===== config.mk =====
export PLATFORM = ihp-sg13g2
export DESIGN_NAME = lii_in_demux_flat
export DESIGN_NICKNAME = d
export VERILOG_FILES = /design/src/rtl/lii_pkg.sv /design/src/rtl/lii_in_demux_if.sv /design/src/rtl/lii_sync_fifo.sv /design/src/rtl/lii_in_demux.sv /design/src/flat_wrapper.sv
export SDC_FILE = /design/constraint.sdc
export NUM_CORES = 1
export LEC_CHECK = 0
export ABC_AREA = 1
export BUFFER_PORTS_ARGS = -buffer_cell sg13g2_buf_2
export CAP_MARGIN = 10
export CELL_PAD_IN_SITES_DETAIL_PLACEMENT = 1
export CELL_PAD_IN_SITES_GLOBAL_PLACEMENT = 2
export CORE_MARGIN = 24
export CORE_UTILIZATION = 35
export CTS_BUF_LIST = sg13g2_buf_8
export DETAILED_ROUTE_END_ITERATION = 10
export GPL_ROUTABILITY_DRIVEN = 0
export PLACE_DENSITY = 0.91
export SLEW_MARGIN = 20
export SYNTH_ARGS = -nofsm -noshare
export SYNTH_HDL_FRONTEND = slang
export SYNTH_SLANG_ARGS = --single-unit
export TNS_END_PERCENT = 30

===== constraint.sdc =====
create_clock -name aclk -period 2.8 [get_ports aclk]
set_input_delay 0.28 -clock aclk [delete_from_list [all_inputs] [get_ports aclk]]
set_output_delay 0.28 -clock aclk [all_outputs]
set_load 0.005 [all_outputs]

===== src/rtl/lii_pkg.sv =====
// Shared LII constants and helpers.
//   LII_ID_W     : width of the src/dst stream identifiers
//   DROP_W       : width of the dropped-beat counter
//   DROP_SAT     : value the dropped-beat counter saturates at
//   drop_sat_add : saturating add of a small increment to the drop counter
package lii_pkg;

  localparam int                LII_ID_W = 8;
  localparam int                DROP_W   = 16;
  localparam logic [DROP_W-1:0] DROP_SAT = 16'hFFFF;

  // Increment is at most the number of phy channels (<= 4), so 3 bits suffice.
  function automatic logic [DROP_W-1:0] drop_sat_add(input logic [DROP_W-1:0] cnt,
                                                     input logic [2:0]        inc);
    logic [DROP_W:0] sum;
    sum = {1'b0, cnt} + {{(DROP_W-2){1'b0}}, inc};
    return sum[DROP_W] ? DROP_SAT : sum[DROP_W-1:0];
  endfunction

endpackage


===== src/rtl/lii_in_demux_if.sv =====
// Bus bundle between the LII phy channels, the demux and the kernel streams.
//   lii_in_*  : P phy channels (data, valid/ready, src/dst IDs)
//   k_*       : NIN kernel-side streams (data, valid/ready)
// master = phy/kernel environment side, slave = the demux.
interface lii_in_demux_if
  import lii_pkg::*;
#(
  parameter int NIN = 4,
  parameter int P   = 2,
  parameter int PW  = 64,
  parameter int DW  = 8
) ();

  logic [P*PW-1:0]       lii_in_tdata;
  logic [P-1:0]          lii_in_tvalid;
  logic [P-1:0]          lii_in_tready;
  logic [P*LII_ID_W-1:0] lii_in_src;
  logic [P*LII_ID_W-1:0] lii_in_dst;
  logic [NIN*DW-1:0]     k_tdata;
  logic [NIN-1:0]        k_tvalid;
  logic [NIN-1:0]        k_tready;

  modport master (
    output lii_in_tdata, lii_in_tvalid, lii_in_src, lii_in_dst, k_tready,
    input  lii_in_tready, k_tdata, k_tvalid
  );

  modport slave (
    input  lii_in_tdata, lii_in_tvalid, lii_in_src, lii_in_dst, k_tready,
    output lii_in_tready, k_tdata, k_tvalid
  );

endinterface


===== src/rtl/lii_sync_fifo.sv =====
// Single-clock FIFO for one kernel stream.
//   clk, rst_n      : clock, async active-low reset (empties the FIFO)
//   i_push, i_data  : write request/data; ignored while full
//   o_full          : no room for a push this cycle (a same-cycle pop does not help)
//   i_pop           : read request; ignored while empty
//   o_valid, o_data : head-of-queue present / head data (stable until popped)
module lii_sync_fifo #(
  parameter int DW    = 8,
  parameter int DEPTH = 4
) (
  input  logic          clk,
  input  logic          rst_n,
  input  logic          i_push,
  input  logic [DW-1:0] i_data,
  output logic          o_full,
  input  logic          i_pop,
  output logic          o_valid,
  output logic [DW-1:0] o_data
);

  localparam int AW = $clog2(DEPTH);

  // Pointers carry one extra MSB so full and empty are distinguishable.
  logic [AW:0]   r_wr;
  logic [AW:0]   r_rd;
  logic [DW-1:0] r_mem [DEPTH];
  logic          w_empty;
  logic          w_push_ok;
  logic          w_pop_ok;

  assign w_empty   = (r_wr == r_rd);
  assign o_full    = (r_wr[AW] != r_rd[AW]) && (r_wr[AW-1:0] == r_rd[AW-1:0]);
  assign w_push_ok = i_push & ~o_full;
  assign w_pop_ok  = i_pop & ~w_empty;
  assign o_valid   = ~w_empty;
  assign o_data    = r_mem[r_rd[AW-1:0]];

  // Read/write pointer update.
  always_ff @(posedge clk or negedge rst_n) begin
    if (!rst_n) begin
      r_wr <= '0;
      r_rd <= '0;
    end else begin
      if (w_push_ok) r_wr <= r_wr + {{AW{1'b0}}, 1'b1};
      if (w_pop_ok)  r_rd <= r_rd + {{AW{1'b0}}, 1'b1};
    end
  end

  // Storage write; contents need no reset since the pointers gate visibility.
  always_ff @(posedge clk) begin
    if (w_push_ok) r_mem[r_wr[AW-1:0]] <= i_data;
  end

endmodule


===== src/rtl/lii_in_demux.sv =====
// Demultiplexes P LII phy channels onto NIN kernel streams by destination ID.
//   aclk, arstn : clock, async active-low reset
//   bus         : phy channels in, kernel streams out (lii_in_demux_if slave)
//   ce          : kernel clock enable, low while a ready stream is empty
//   drop_count  : saturating count of beats with an unmapped dst
module lii_in_demux
  import lii_pkg::*;
#(
  parameter int         NIN      = 4,
  parameter int         P        = 2,
  parameter int         PW       = 64,
  parameter int         DW       = 8,
  parameter int         DEPTH    = 4,
  parameter logic [7:0] DST_BASE = 8'h00
) (
  input  logic              aclk,
  input  logic              arstn,
  lii_in_demux_if.slave     bus,
  output logic              ce,
  output logic [DROP_W-1:0] drop_count
);

  localparam int PTRW = (P > 1) ? $clog2(P) : 1;

  logic                r_rdy_en;     // low in reset and until the first edge after it
  logic [PTRW-1:0]     r_ptr [NIN];  // per-stream round-robin start channel
  logic [DROP_W-1:0]   r_drop;
  logic [LII_ID_W-1:0] w_idx [P];
  logic [P-1:0]        w_mapped;
  logic [P-1:0]        w_rdy;
  logic [P-1:0]        w_acc;
  logic [NIN-1:0]      w_push;
  logic [NIN-1:0]      w_full;
  logic [NIN-1:0]      w_kvalid;
  logic [DW-1:0]       w_push_data [NIN];
  logic [DW-1:0]       w_kdata [NIN];
  logic [PTRW-1:0]     w_grant [NIN];
  logic [2:0]          w_drop_inc;
  logic                w_unused;

  // src and the packing bits above DW carry nothing for the kernel.
  assign w_unused = ^{bus.lii_in_src, bus.lii_in_tdata};

  // Destination decode; the 8-bit wrap makes dst below DST_BASE look out of range.
  always_comb begin
    for (int p = 0; p < P; p++) begin
      w_idx[p]    = bus.lii_in_dst[p*LII_ID_W +: LII_ID_W] - DST_BASE;
      w_mapped[p] = (w_idx[p] < LII_ID_W'(NIN));
    end
  end

  // Per-stream round-robin. A channel is offered ready when no valid requester
  // for the same stream precedes it from the pointer; its own tvalid is not
  // consulted, so tready never depends on it.
  always_comb begin
    logic seen_v;
    int   ch_v;
    w_rdy = '0;
    for (int s = 0; s < NIN; s++) begin
      w_push[s]      = 1'b0;
      w_push_data[s] = '0;
      w_grant[s]     = r_ptr[s];
      seen_v         = 1'b0;
      for (int k = 0; k < P; k++) begin
        ch_v = int'(r_ptr[s]) + k;
        if (ch_v >= P) ch_v = ch_v - P;
        else           ch_v = ch_v;
        if (w_mapped[ch_v] && (w_idx[ch_v] == LII_ID_W'(s)) && !seen_v) begin
          w_rdy[ch_v] = r_rdy_en & ~w_full[s];
          if (bus.lii_in_tvalid[ch_v]) begin
            seen_v         = 1'b1;
            w_push[s]      = r_rdy_en & ~w_full[s];
            w_push_data[s] = bus.lii_in_tdata[ch_v*PW +: DW];
            w_grant[s]     = PTRW'(ch_v);
          end else begin
            seen_v = 1'b0;
          end
        end else begin
          seen_v = seen_v;
        end
      end
    end
    // Unmapped beats are always sunk.
    for (int p = 0; p < P; p++) begin
      if (!w_mapped[p]) w_rdy[p] = r_rdy_en;
      else              w_rdy[p] = w_rdy[p];
    end
  end

  assign w_acc              = bus.lii_in_tvalid & w_rdy;
  assign bus.lii_in_tready  = w_rdy;

  // Number of unmapped beats accepted this cycle.
  always_comb begin
    w_drop_inc = 3'd0;
    for (int p = 0; p < P; p++) begin
      if (w_acc[p] && !w_mapped[p]) w_drop_inc = w_drop_inc + 3'd1;
      else                          w_drop_inc = w_drop_inc;
    end
  end

  // Ready enable, round-robin pointers and drop counter.
  always_ff @(posedge aclk or negedge arstn) begin
    if (!arstn) begin
      r_rdy_en <= 1'b0;
      r_drop   <= '0;
      for (int s = 0; s < NIN; s++) r_ptr[s] <= '0;
    end else begin
      r_rdy_en <= 1'b1;
      r_drop   <= drop_sat_add(r_drop, w_drop_inc);
      for (int s = 0; s < NIN; s++) begin
        if (w_push[s]) begin
          r_ptr[s] <= (int'(w_grant[s]) == P - 1) ? '0 : w_grant[s] + PTRW'(1);
        end
      end
    end
  end

  genvar gs;
  generate
    for (gs = 0; gs < NIN; gs++) begin : g_stream
      lii_sync_fifo #(
        .DW    (DW),
        .DEPTH (DEPTH)
      ) u_fifo (
        .clk     (aclk),
        .rst_n   (arstn),
        .i_push  (w_push[gs]),
        .i_data  (w_push_data[gs]),
        .o_full  (w_full[gs]),
        .i_pop   (bus.k_tready[gs]),
        .o_valid (w_kvalid[gs]),
        .o_data  (w_kdata[gs])
      );
    end
  endgenerate

  // Pack stream heads onto the flat kernel data bus.
  always_comb begin
    for (int s = 0; s < NIN; s++) bus.k_tdata[s*DW +: DW] = w_kdata[s];
  end

  assign bus.k_tvalid = w_kvalid;
  assign ce           = ~|(bus.k_tready & ~w_kvalid);
  assign drop_count   = r_drop;

endmodule


===== src/flat_wrapper.sv =====
// flat-port wrapper written by rule: the top's interface ports become plain ports
module lii_in_demux_flat import lii_pkg::*;
#(
  parameter int         NIN      = 4,
  parameter int         P        = 2,
  parameter int         PW       = 64,
  parameter int         DW       = 8,
  parameter int         DEPTH    = 4,
  parameter logic [7:0] DST_BASE = 8'h00
)
  (aclk, arstn, ce, drop_count, bus_lii_in_tdata, bus_lii_in_tvalid, bus_lii_in_src, bus_lii_in_dst, bus_k_tready, bus_lii_in_tready, bus_k_tdata, bus_k_tvalid);
  lii_in_demux_if #(.NIN(NIN), .P(P), .PW(PW), .DW(DW)) bus_i ();
  input  logic aclk;
  input  logic arstn;
  output logic ce;
  output logic [DROP_W-1:0] drop_count;
  input wire logic [$bits(bus_i.lii_in_tdata)-1:0] bus_lii_in_tdata;
  input wire logic [$bits(bus_i.lii_in_tvalid)-1:0] bus_lii_in_tvalid;
  input wire logic [$bits(bus_i.lii_in_src)-1:0] bus_lii_in_src;
  input wire logic [$bits(bus_i.lii_in_dst)-1:0] bus_lii_in_dst;
  input wire logic [$bits(bus_i.k_tready)-1:0] bus_k_tready;
  output wire logic [$bits(bus_i.lii_in_tready)-1:0] bus_lii_in_tready;
  output wire logic [$bits(bus_i.k_tdata)-1:0] bus_k_tdata;
  output wire logic [$bits(bus_i.k_tvalid)-1:0] bus_k_tvalid;
  assign bus_i.lii_in_tdata = bus_lii_in_tdata;
  assign bus_i.lii_in_tvalid = bus_lii_in_tvalid;
  assign bus_i.lii_in_src = bus_lii_in_src;
  assign bus_i.lii_in_dst = bus_lii_in_dst;
  assign bus_i.k_tready = bus_k_tready;
  assign bus_lii_in_tready = bus_i.lii_in_tready;
  assign bus_k_tdata = bus_i.k_tdata;
  assign bus_k_tvalid = bus_i.k_tvalid;
  lii_in_demux #(.NIN(NIN), .P(P), .PW(PW), .DW(DW), .DEPTH(DEPTH), .DST_BASE(DST_BASE)) u_core (.aclk(aclk), .arstn(arstn), .bus(bus_i), .ce(ce), .drop_count(drop_count));
endmodule

### Yosys cells after proc, flatten, opt, wreduce, memory -nomap -nowiden

Memories as Yosys holds them, arrays and structs flattened.
Index checks and enable logic that the tools add are counted.

| word-level totals | value |
|---|---|
| bits in read-only memories | 0 |
| output and inout port bits | 55 |
| input port bits | 168 |
| memories | 4 |
| word-level logic and storage cells | 356 |
| bits in writable memories | 128 |
| bits in latches | 0 |
| register bits | 45 |

| operators by class | value |
|---|---|
| equal/unequal tests | 18 |
| bitwise operators | 32 |
| multipliers | 0 |
| divide/modulo/power cells | 0 |
| reductions and logical operators | 36 |
| $lt $le $gt $ge | 34 |
| $add $sub $neg | 26 |
| shift-type cells | 8 |
| mux-type cells | 184 |

Memory list:

| memory | depth | width | rd ports | clocked after memory_dff | write ports | RTL line | source |
|---|---|---|---|---|---|---|---|
| u_core.g_stream[0].u_fifo.r_mem | 4 | 8 | 1 | 0 | 1 | lii_sync_fifo.sv:26 | `logic [DW-1:0] r_mem [DEPTH];` |
| u_core.g_stream[1].u_fifo.r_mem | 4 | 8 | 1 | 0 | 1 | lii_sync_fifo.sv:26 |  |
| u_core.g_stream[2].u_fifo.r_mem | 4 | 8 | 1 | 0 | 1 | lii_sync_fifo.sv:26 |  |
| u_core.g_stream[3].u_fifo.r_mem | 4 | 8 | 1 | 0 | 1 | lii_sync_fifo.sv:26 |  |

Operators by type and width:

| operator | number |
|---|---|
| 128-bit by 32-bit variable part select with 8-bit output | 8 |
| 8-bit 2-to-1 mux | 40 |
| 32-bit by 1-bit >= comparator with 1-bit output, second input constant | 8 |
| 32-bit by 2-bit >= comparator with 1-bit output, second input constant | 8 |
| 32-bit by 3-bit less-than comparator with 1-bit output, second input constant | 8 |
| 32-bit 2-to-1 mux | 8 |
| 32-bit inverter | 8 |
| 32-bit by 3-bit >= comparator with 1-bit output, second input constant | 4 |
| 32-bit by 3-bit subtractor with 32-bit output, second input constant | 4 |
| 1-bit 2-to-1 mux | 111 |
| 8-bit by 2-bit equality test with 1-bit output, second input constant | 4 |
| 1-bit logical AND | 26 |
| 3-bit by 1-bit adder with 3-bit output, second input constant | 8 |
| 16-bit by 3-bit adder with 17-bit output | 1 |
| 8-bit by 1-bit equality test with 1-bit output, second input constant | 2 |
| 8-bit logical NOT | 2 |
| 8-bit by 3-bit less-than comparator with 1-bit output, second input constant | 2 |
| 16-bit 2-to-1 mux | 1 |
| 2-bit 2-to-1 mux | 8 |
| 2-bit bitwise mux | 7 |
| 1-bit AND | 12 |
| 3-bit equality test | 4 |
| 1-bit by 2-bit subtractor with 3-bit output, second input constant | 4 |
| 1-bit by 1-bit adder with 2-bit output, second input constant | 5 |
| other kinds (12) | 45 |

### Longest topological paths before layout

Gate-level depths: netlist (run 1).

| depth | value |
|---|---|
| depth after elaboration | 32 |
| mapped depth | 24 |
| gate-level depth less buffers | 21 |

### By module

From an unflattened synthesis (run 1), not the netlist that was laid out.

| second synthesis, totals | value |
|---|---|
| cells, all modules | 1325 |
| area, all modules | 18525.5 µm² |

By module, submodules not included:

| module | seq. area each (µm²) | cells an instance | area an instance (µm²) | times used |
|---|---|---|---|---|
| lii_sync_fifo (u_core.g_stream[0].u_fifo ...) | 1861.6 | 219 | 3487.0 | 3 |
| lii_in_demux | 1028.8 | 449 | 4617.5 | 1 |
| lii_sync_fifo (u_core.g_stream[2].u_fifo) | 1861.6 | 219 | 3447.1 | 1 |

### Worst setup path after synthesis (run 1)

No wires, ideal clock.

| timing path | value |
|---|---|
| kind | input to register |
| start | in bus_lii_in_dst[11] |
| end | reg u_core.r_drop[6] (netlist: u_core.drop_count[6]) |
| path buffers | 4 |
| stages on the path | 21 |
| required time | 2682 ps |
| arrival time | 2293 ps |
| setup time | 118 ps |
| slack | 390 ps |
| cells stage by stage | nor2_2 > nand3_1 > buf_4 > nor3_2 > nand2_2 > o21ai_1 > nor2_1 > o21ai_1 > nand2_2 > nor2_2 > a21oi_2 > nor3_2 > nand4_1 > nor3_2 > nand3_1 > buf_4 > nor4_2 > nand4_1 > buf_4 > buf_16 > nand2_2 |

| on the way | value |
|---|---|
| longest elaborated chain between the ends | 29 |
| elaborated cells on any way between the ends | 103 |
| those cells by class | 2 x add/sub; 1 x order compare; 6 x eq/ne; 72 x mux; 1 x bitwise; 21 x reduce/logical |

RTL lines:

| item | RTL line | source |
|---|---|---|
| from (decl) | flat_wrapper.sv:20 | `input wire logic [$bits(bus_i.lii_in_dst)-1:0] bus_lii_in_dst;` |
| 8-bit by 3-bit less-than comparator with 1-bit output or 8-bit 2-to-1 mux (tied branches) | lii_in_demux.sv:48, lii_in_demux.sv:68 |  |
| 1-bit 2-to-1 mux (implied by the code) or 8-bit 2-to-1 mux (tied branches) (2 in series) | lii_in_demux.sv:68 | `if (w_mapped[ch_v] && (w_idx[ch_v] == LII_ID_W'(s)) && !seen_v) begin` |
| 1-bit 2-to-1 mux (implied by the code) or 8-bit logical NOT (tied branches) | lii_in_demux.sv:68 |  |
| 1-bit logical AND | lii_in_demux.sv:68 |  |
| 1-bit 2-to-1 mux | lii_in_demux.sv:68 |  |
| 1-bit logical NOT | lii_in_demux.sv:68 |  |
| 1-bit logical AND | lii_in_demux.sv:68 |  |
| 2-bit 2-to-1 mux | lii_in_demux.sv:68 |  |
| [... 13 more ...] | n/a |  |
| via bus_lii_in_tready[0] | flat_wrapper.sv:22 | `output wire logic [$bits(bus_i.lii_in_tready)-1:0] bus_lii_in_tready;` |
| 2-bit AND (*) | lii_in_demux.sv:90 | `assign w_acc = bus.lii_in_tvalid & w_rdy;` |
| 1-bit logical AND (*) | lii_in_demux.sv:97 | `if (w_acc[p] && !w_mapped[p]) w_drop_inc = w_drop_inc + 3'd1;` |
| 1-bit 2-to-1 mux (*) | lii_in_demux.sv:97 |  |
| 1-bit by 1-bit adder with 2-bit output | lii_in_demux.sv:97 |  |
| 3-bit 2-to-1 mux (*) | lii_in_demux.sv:97 |  |
| 16-bit by 3-bit adder with 17-bit output (*) | lii_pkg.sv:16 | `sum = {1'b0, cnt} + {{(DROP_W-2){1'b0}}, inc};` |
| 16-bit 2-to-1 mux (*) | lii_pkg.sv:17 | `return sum[DROP_W] ? DROP_SAT : sum[DROP_W-1:0];` |
| to (signal assigned) | lii_in_demux.sv:110 | `r_drop <= drop_sat_add(r_drop, w_drop_inc);` |
| to (decl) | lii_in_demux.sv:27 | `logic [DROP_W-1:0] r_drop;` |

Mark *: on every way through the listed nets, which the timed path passes. The rest lies on a longest branch. The select of a mux whose other input is x is not followed.
A chain may end at the register's enable or synchronous reset.

### Final worst setup path (run 1)

| timing path | value |
|---|---|
| start | reg u_core.g_stream[2].u_fifo.r_rd[0] |
| end | reg u_core.r_drop[13] (netlist: u_core.drop_count[13]) |

| on the way | value |
|---|---|
| longest elaborated chain between the ends | 20 |
| elaborated cells on any way between the ends | 22 |
| those cells by class | 2 x add/sub; 1 x eq/ne; 13 x mux; 3 x bitwise; 3 x reduce/logical |

RTL lines:

| item | RTL line | source |
|---|---|---|
| from (decl) | lii_sync_fifo.sv:25 | `logic [AW:0] r_rd;` |
| from (signal assigned) | lii_sync_fifo.sv:45 | `if (w_pop_ok) r_rd <= r_rd + {{AW{1'b0}}, 1'b1};` |
| 2-bit equality test (*) | lii_sync_fifo.sv:32 | `assign o_full = (r_wr[AW] != r_rd[AW]) && (r_wr[AW-1:0] == r_rd[AW-1:0]);` |
| 1-bit logical AND (*) | lii_sync_fifo.sv:32 |  |
| 1-bit inverter (*) | lii_in_demux.sv:69 | `w_rdy[ch_v] = r_rdy_en & ~w_full[s];` |
| 1-bit AND (*) | lii_in_demux.sv:69 |  |
| 2-bit bitwise mux | lii_in_demux.sv:69 |  |
| 2-bit 2-to-1 mux | lii_in_demux.sv:68 |  |
| 2-bit bitwise mux | lii_in_demux.sv:69 |  |
| 2-bit 2-to-1 mux (*) | lii_in_demux.sv:68 |  |
| [... 4 more ...] | n/a |  |
| 1-bit 2-to-1 mux | lii_in_demux.sv:85 | `if (!w_mapped[p]) w_rdy[p] = r_rdy_en;` |
| 2-bit AND (*) | lii_in_demux.sv:90 |  |
| 1-bit logical AND | lii_in_demux.sv:97 |  |
| 1-bit 2-to-1 mux | lii_in_demux.sv:97 |  |
| 1-bit by 1-bit adder with 2-bit output | lii_in_demux.sv:97 |  |
| 3-bit 2-to-1 mux (*) | lii_in_demux.sv:97 |  |
| 16-bit by 3-bit adder with 17-bit output (*) | lii_pkg.sv:16 |  |
| 16-bit 2-to-1 mux (*) | lii_pkg.sv:17 |  |

Every way passes the cells marked *; elsewhere a longest branch is shown, timed or not.

==> impl_metrics.toml, run 1 <==
[power]
power_uw = 6850
p_per_area_mw_per_mm2 = 350
switching_share_pct = 23.2
p_leak_uw = 1.61
p_switching_uw = 1590
sequentialPowerShare_pct = 53.2
ir_drop_v = 0.00453
p_int_uw = 5260
p_comb_share_pct = 16.6
clockPowerShare_pct = 30.3

[detailed_routing]
drc = 0
vias_per_cell = 5.72
first_pass_iters = 4
wl_per_cell_um = 26.0
antenna_left = 0
drtIter0Drc = 412
via_count = 8002
finalWirelength_mm = 36.3

[sta]
tightest_slew_ns = 0.456
hold_viol = 0
rsz0062_at_grt = "false"
setup_violations = 0
setup_tns_ns = 0
period_needed_ns = 2.48
slew_headroom_pct = 81.8
layout_worst_path_cycle_share_pct = 88.6
fin_skew_ns = 0.0101
drv_slew = 0
worst_slack_ns = 0.320
fmax_mhz = 403
hold_slack_ns = 0.142
drv_fanout = 1

[die]
start_util_pct = 35.9
die_area_mm2 = 0.0701
n_tap_cell = 0
die_w_um = 265
die_y_um = 265
placementRows = 56
ios = 223
fp.coreArea_mm2 = 0.0458

[global_routing]
grt_pass1_wl_mm = 56.6
globalRouteTotalUtil_pct = 6.89
antenna_found_initial = 0
grt_overflow_total = 0
grt_max_degree = 17
first_global_vias = 8405

[finish]
drive_gt1_share_pct = 12.9
final_cell_mix = "o21ai_1, nand2_1, dfrbpq_1, tiehi, buf_2"
area_growth_pct = 19.1
nNetsFinal = 1555
layoutNonFillerInstCount = 1398
diodes = 0
final_common_cell = "o21ai_1"

[run_status]
violations = "max-fanout violations"
outcome = "complete, but fails checks"

[clocking]
cts_made_buffers = 49
cts_tree = "done"
clk_latency_ns = 0.32
clockBufferDepth = 3
cts_sinks = 173
cts_root_buf = "buf_8"
postCtsSetupBuffers = 0
cts_resized = 0
clk_pin_slew_worst_paths_ns = 0.03
h-tree-depth = 5
cts_hold_buf = 0

[setup_path]
critical_path_buf_inv_count = 1
cp.required_ns = 2.99
crit_arrival_ns = 2.67
reg2regPathDepth = 21
crit_type = "reg -> reg"
crit_path_frequent_cell = "nand2_1"
startpoint = "u_core.g_stream[2].u_fifo.r_rd[0]"
critPathLaunchType = "flop"
r2r-start = "u_core.g_stream[2].u_fifo.r_rd[0]"
crit_slowest_cell = "nand4_1"
cpPeakStageDelay_ns = 0.28
cp-end-kind = "flop"
reg2reg_to = "u_core.drop_count[13]"
r2r_slack_ns = 0.32
crit_family = "simple AND/OR/NAND/NOR gates"
crit_chain = "xnor2_1 -> nand2_1 -> nor2_1 -> nor2_1 -> nand3_1 -> nand2_1 -> nor2b_1 -> nand2_1 -> nand2_1 -> nand2_1 -> nand2_2 -> nor2_2 -> a21oi_2 -> nor3_2 -> nand4_1 -> nor3_2 -> nand3_1 -> nor4_2 -> nand4_1 -> buf_4 -> nand2_1"
cp_max_fo = 6

[synth]
seq_area_frac_synth_pct = 51.6
ys.flop_type = "dfrbpq_1"
syn_inst = 1092
synth.distinct_cells = 29
yosysTopAreaCell = "dfrbpq_1"
synth_seq_cells = 173
syn-mean-instance-area_um2 = 15.1
synth_top_area_share_pct = 51.6
netlist_area_mm2 = 0.0164
yosysWarnings = 1
synth_area_leaders = "dfrbpq_1, o21ai_1, nand2_1"

[placement]
io_buffers = 94
dpl_worst_slack_ns = 0.101
place_inst = 1336
hpwl_mm = 28.9

[hold_path]
hold_class = "in -> async"

[job]
cap_violations = 0
-- cell usage after synthesis, types with 7 or more instances --
cell type,n
o21ai_1,260
nand2_1,227
dfrbpq_1,173
nor2_1,74
inv_1,73
a22oi_1,66
buf_1,53
xnor2_1,32
nand3_1,27
a21oi_1,25
nand2_2,16
nor2b_1,11
nor3_2,9
xor2_1,8
nand2b_1,7
-- worst max path at each step --
stage                            endpoint  depth (start not counted)
finish              u_core.drop_count[13]                         21
global route        u_core.drop_count[14]                         22
CTS                 u_core.drop_count[13]                         18
detailed placement  u_core.drop_count[13]                         21
global placement    u_core.drop_count[13]                         20
floorplan            u_core.drop_count[6]                         21
-- sequential cells by signal, indices dropped and copies added, names as in the netlist --
signal                        cells
u_core.r_rdy_en                   1
u_core.g_stream.u_fifo.r_rd      12
u_core.g_stream.u_fifo.r_mem    128
u_core.r_ptr                      4
u_core.g_stream.u_fifo.r_wr      12
u_core.drop_count                16
-- power groups by stage --
stage                     combinational, µW  clock (µW)  sequential [µW]
after floorplan                         724           0             3630
after global placement                 1110           0             3670
after detailed placement               1150           0             3680
after CTS                              1150        2110             3650
after global routing                   1300        2240             3660
final                                  1130        2070             3650
-- final cells by class --
| cell class | instances | area (µm²) |
|---|---|---|
| clock buffers | 49 | 1160 |
| tie cells | 129 | 936 |
| clock inverters | 13 | 70.8 |
| inverters | 73 | 397 |
| repair buffers | 178 | 1500 |
| flip-flops and latches | 173 | 8480 |
| multi-input cells | 783 | 7040 |
| fillers | 3280 | 26200 |
-- through the flow --
step	util [%]	instance area [µm²]
2_1_floorplan	-	17400
3_3_place_gp	40.0	18300
3_5_place_dp	40.0	18300
4_1_cts	42.7	19600
5_1_grt	42.7	19600
6_report	42.7	19600
-- cells by family (layout without fill, tap and decap cells) --
kind of cell / after synthesis / after routing / share of synthesized area [%]
AOI/OAI and AO/OA: 352 / 352 / 20.2
and+or+nand+nor: 391 / 391 / 19.1
DFF: 173 / 173 / 51.6
xor gates and xnor gates: 40 / 40 / 3.53
other: 1 / 129 / 0.0442
buffers and inverters: 135 / 313 / 5.58
-- per-layer routing --
layer	GRT usage (%)	part of all wire [%]	wire length, µm	vias to the layer above
Metal2	18.2	59	21300	3628
Metal1	-	-	-	4301
Metal3	10.2	40	14600	73
Metal4	0.0742	1.3	483	0
Metal5	0	0	0	-
Power figures use the tool's default switching activity.
==> inputs of run 2 (changes only) <==
CORE_UTILIZATION = 38   (was 35)
MAX_ROUTING_LAYER = Metal4   (was default)
PLACE_DENSITY = 0.95   (was 0.91)
clock period = 3.02 ns   (was 2.8 ns; I/O delays follow)
==> run 2 against run 1 <==
The run still ends with max-fanout violations unresolved. Flip-flop and latch count did not move. Critical path depth fell by 2. Worst setup slack improved by 0.062 ns. Clock power fell by 9%. Non-clock buffer count fell by 6. Largest cell class unchanged. Combinational power fell by 9%.
==> impl_metrics.toml, run 2 (synthesis gave the netlist of run 1 again) <==
[run_status]
outcome = "complete, but fails checks"
violations = "max-fanout violations"

[finish]
nNetsFinal = 1549
multi_input_area_mm2 = 0.00704
final_common_cell = "o21ai_1"
drive_gt1_share_pct = 12.6
diodes = 0
final_cell_mix = "o21ai_1, nand2_1, dfrbpq_1, tiehi, buf_2"
largest_reg_flops = 128
design_area_mm2 = 0.0195
seq_area_mm2 = 0.00848
area_growth_pct = 18.6
fill_cells = 3022

[global_routing]
grt_pass1_wl_mm = 55.7
grt_overflow_total = 0
antenna_found_initial = 0
first_global_vias = 8396
grt_max_degree = 17
globalRouteTotalUtil_pct = 9.96

[detailed_routing]
via_count = 7926
antenna_left = 0
first_pass_iters = 4
finalWirelength_mm = 35.6
wl_per_cell_um = 25.5
drc = 0
vias_per_cell = 5.69
drtIter0Drc = 361

[sta]
worst_slack_ns = 0.383
setup_tns_ns = 0
setup_violations = 0
tightest_slew_ns = 0.493
rsz0062_at_grt = "false"
period_needed_ns = 2.64
fin_skew_ns = 0.00881
fmax_mhz = 379
hold_viol = 0
drv_slew = 0
slew_headroom_pct = 80.3
layout_worst_path_cycle_share_pct = 87.3
drv_fanout = 1

[die]
n_tap_cell = 0
fp.coreArea_mm2 = 0.0424
placementRows = 54
ios = 223
die_w_um = 256
die_y_um = 256
die_area_mm2 = 0.0655
start_util_pct = 38.7

[setup_path]
crit_chain = "buf_2 -> nor2_2 -> nand3_1 -> nor3_2 -> nand2_2 -> o21ai_1 -> nor2_1 -> o21ai_1 -> nand2_2 -> nor2_2 -> a21oi_2 -> nor3_2 -> nand4_1 -> nor3_2 -> nand3_1 -> nor4_2 -> nand4_1 -> buf_1 -> nand2_1"
reg2reg_to = "u_core.drop_count[3]"
cp.required_ns = 3.20
r2r_slack_ns = 0.50
crit_path_frequent_cell = "nor3_2"
reg2regPathDepth = 18
r2r-start = "u_core.g_stream[1].u_fifo.r_rd[0]"
critPathLaunchType = "input pin"
crit_type = "in -> reg"
cp-end-kind = "flop"
crit_slowest_cell = "nand3_1"
crit_arrival_ns = 2.81
cp_max_fo = 8
cpPeakStageDelay_ns = 0.33

[power]
p_per_area_mw_per_mm2 = 324
ir_drop_v = 0.0187
p_leak_uw = 1.39

[clocking]
cts_hold_buf = 0
h-tree-depth = 5
cts_resized = 0
clk_pin_slew_worst_paths_ns = 0.03
cts_root_buf = "buf_8"
cts_tree = "done"
cts_made_buffers = 49
cts_sinks = 173
postCtsSetupBuffers = 0
clockBufferDepth = 3
clk_latency_ns = 0.30

[placement]
io_buffers = 94
hpwl_mm = 28.4
dpl_worst_slack_ns = 0.0464
dpl-instance-area_mm2 = 0.0183

[hold_path]
hold_start = "bus_k_tready[0]"
whs_path_depth = 3
hold_end = "u_core.g_stream[0].u_fifo.r_rd[1]"
hold_class = "in -> reg"

[job]
cap_violations = 0
## run 2: changes by cell type in the layout (fill, tap and decap cells not counted)
cell	previous run	this run
buf_1	81	78
buf_8	51	49
a21oi_1	24	25
a21oi_2	2	1
buf_4	1	0
## run 2: final cells by class
| class | count | area share [%] |
|---|---|---|
| Sequential cell | 173 | 43.5 |
| Multi-Input combinational cell | 783 | 36.1 |
| Timing Repair Buffer | 172 | 7.28 |
| Clock buffer | 49 | 5.93 |
| Tie cell | 129 | 4.80 |
| Inverter | 73 | 2.04 |
| Clock inverter | 13 | 0.363 |
## run 2: power breakdown
| part | switching (µW) | total (µW) | internal, µW |
|---|---|---|---|
| combinational | 645 | 1030 | 390 |
| sequential | 102 | 3390 | 3280 |
| clock | 692 | 1890 | 1200 |
| total | 1440 | 6320 | 4870 |
## run 2: worst max-delay path: cells and delay by family
kind            cells  cell delay, ns
simple gates       14            1.87
compound gates      3            0.35
buf+inv             2            0.29
## run 2: stage by stage
stage / hold WS [ns] / util [%] / std cells / power [µW]
2_1_floorplan: 0.264 / - / 1220 / 4030
3_3_place_gp: 0.274 / 43.1 / 1330 / 4430
3_5_place_dp: 0.279 / 43.1 / 1330 / 4460
4_1_cts: 0.178 / 45.9 / 1392 / 6370
5_1_grt: 0.186 / 45.9 / 1392 / 6610
6_report: 0.200 / 45.9 / 1392 / 6320
## run 2: per-layer routing
metal   up-vias  wire, µm  global-route usage [%]  part of all wire, %
Metal1     4291         -                       -                    -
Metal2     3585     20900                    18.9                   59
Metal3       50     14500                    10.8                   41
Metal4        0       209                       0                 0.59
Metal5        -         0                       -                    0
## run 2: how the worst max path moves through the flow
stage | startpoint | depth (start not counted) | slack, ns | to
floorplan | bus_lii_in_dst[11] | 21 | 0.59 | u_core.drop_count[6]
global placement | bus_lii_in_dst[11] | 19 | 0.16 | u_core.drop_count[3]
detailed placement | bus_lii_in_dst[14] | 19 | 0.05 | u_core.drop_count[3]
CTS | bus_lii_in_dst[14] | 19 | 0.34 | u_core.drop_count[3]
global route | bus_lii_in_dst[11] | 19 | 0.11 | u_core.drop_count[3]
finish | bus_lii_in_dst[14] | 19 | 0.38 | u_core.drop_count[3]
==> inputs of run 3 (changes only) <==
CORE_ASPECT_RATIO = 0.5   (was default)
REMOVE_ABC_BUFFERS = 1   (was default)
==> run 3 against run 2 <==
The flow still finishes with violations (max-fanout violations). Worst setup slack lost 0.046 ns. Register-to-register slack lost 0.16 ns. Sequential share of layout area shrank 0.073 points. Non-clock buffer count grew 4. Total power grew 0.62%. Core utilization grew 0.33 points. Critical path depth is the same. Flip-flop and latch count is the same. Design area grew 0.17%. First-iteration DRC count grew 23%. Combinational power grew 4%. Critical endpoint unchanged.
==> impl_metrics.toml, run 3 (synthesis gave the netlist of run 1 again) <==
[job]
cap_violations = 0

[setup_path]
critPathLaunchType = "flop"
crit_type = "reg -> reg"
crit_slowest_cell = "dfrbpq_1"
critical_path_buf_inv_count = 2
crit_family = "simple AND/OR/NAND/NOR gates"
crit_chain = "xor2_1 -> nor2_1 -> a21oi_1 -> nand3b_1 -> nand2_1 -> nor2b_1 -> o21ai_1 -> nand2_2 -> nor2_2 -> a21oi_2 -> nor3_2 -> nand4_1 -> nor3_2 -> nand3_1 -> nor4_2 -> nand4_1 -> buf_1 -> buf_1 -> nand2_1"
cp.required_ns = 3.20
crit_arrival_ns = 2.87
cp-end-kind = "flop"
cpPeakStageDelay_ns = 0.25
cp_max_fo = 6

[die]
ios = 223
fp.coreArea_mm2 = 0.0422
die_area_mm2 = 0.0667
die_y_um = 195
die_w_um = 342
start_util_pct = 38.9
n_tap_cell = 0
placementRows = 38

[detailed_routing]
first_pass_iters = 4
vias_per_cell = 5.90
drc = 0
wl_per_cell_um = 27.1
finalWirelength_mm = 37.8
antenna_left = 0
drtIter0Drc = 443
via_count = 8231

[power]
p_comb_share_pct = 16.9
sequentialPowerShare_pct = 53.1
power_uw = 6350
p_per_area_mw_per_mm2 = 325
p_leak_uw = 1.36
p_switching_uw = 1470
ir_drop_v = 0.0124
switching_share_pct = 23.2
clockPowerShare_pct = 30.0
p_int_uw = 4880

[placement]
io_buffers = 94
dpl_worst_slack_ns = 0.0255
hpwl_mm = 29.5
dpl-instance-area_mm2 = 0.0183

[sta]
drv_slew = 0
fin_skew_ns = 0.00795
setup_tns_ns = 0
hold_viol = 0
worst_slack_ns = 0.337
rsz0062_at_grt = "false"
tightest_slew_ns = 0.531
layout_worst_path_cycle_share_pct = 88.8
drv_fanout = 1
hold_slack_ns = 0.198
period_needed_ns = 2.68
setup_violations = 0
fmax_mhz = 373
slew_headroom_pct = 78.8

[clocking]
h-tree-depth = 5
clk_latency_ns = 0.31
cts_sinks = 173
cts_made_buffers = 49
cts_tree = "done"
cts_root_buf = "buf_8"
cts_hold_buf = 0
clockBufferDepth = 3
clk_pin_slew_worst_paths_ns = 0.03

[finish]
drive_gt1_share_pct = 12.7
largest_reg_flops = 128
design_area_mm2 = 0.0195
area_growth_pct = 18.8
fill_cells = 3030
diodes = 0
final_common_cell = "o21ai_1"
nNetsFinal = 1553
final_cell_mix = "o21ai_1, nand2_1, dfrbpq_1, tiehi, buf_2"

[global_routing]
grt_pass1_wl_mm = 59.5
grt_max_degree = 17
antenna_found_initial = 0
globalRouteTotalUtil_pct = 10.2
first_global_vias = 8667
grt_overflow_total = 0

[run_status]
outcome = "complete, but fails checks"
violations = "max-fanout violations"

[hold_path]
hold_class = "in -> reg"
[run 3: layer usage]
layer / wire [µm] / track usage, % / vias to the layer above
Metal5: 0 / - / -
Metal4: 921 / 0.0443 / 0
Metal3: 14800 / 10.6 / 156
Metal2: 22000 / 19.8 / 3782
Metal1: - / - / 4293
[run 3: final cells by class]
type / instances / area (µm²) / share of cell area, %
clock buffers: 49 / 1160 / 5.92
clock inverters: 13 / 70.8 / 0.362
inverters: 73 / 397 / 2.04
multi-input cells: 783 / 7040 / 36.1
flip-flops and latches: 173 / 8480 / 43.4
tie cells: 129 / 936 / 4.80
repair buffers: 176 / 1450 / 7.42
[run 3: power by group through the flow]
stage	combinational (µW)	clock, µW	sequential [µW]
2_1_floorplan	573	0	3420
3_3_place_gp	1040	0	3390
3_5_place_dp	1070	0	3400
4_1_cts	1080	1930	3380
5_1_grt	1210	2030	3390
6_report	1070	1910	3380
[run 3: stage by stage]
| stage | cells | utilization (%) |
|---|---|---|
| after floorplan | 1158 | - |
| after global placement | 1330 | 43.3 |
| after detailed placement | 1330 | 43.3 |
| after CTS | 1392 | 46.2 |
| after global routing | 1396 | 46.3 |
| final | 1396 | 46.3 |
[run 3: tightest hold or removal path: cells and delay by family]
kind,cells,cell delay [ns]
AOI/OAI and AO/OA,1,0.05
buffers and inverters,1,0.07
and+or+nand+nor,1,0.04
[run 3: path summary, 6_finish.rpt]
path | startpoint | to | slack, ns | cells after the start
max in group asynchronous | arstn | u_core.drop_count[0] | 2.05 | 4
setup reg to reg | u_core.g_stream[1].u_fifo.r_rd[0] | u_core.drop_count[3] | 0.34 | 19
hold reg to reg | u_core.g_stream[3].u_fifo.r_wr[2] | u_core.g_stream[3].u_fifo.r_wr[2] | 0.28 | 1
hold / removal | bus_k_tready[3] | u_core.g_stream[3].u_fifo.r_rd[1] | 0.20 | 3
setup / recovery | u_core.g_stream[1].u_fifo.r_rd[0] | u_core.drop_count[3] | 0.34 | 19
min in group asynchronous | arstn | u_core.g_stream[3].u_fifo.r_rd[2] | 0.26 | 1
[run 3: timing repair]
item,4_1_cts,5_1_grt
resized for setup,0,1
setup buffers,0,4
endpoints found under the setup margin,0,10
endpoints found under the hold margin,0,0
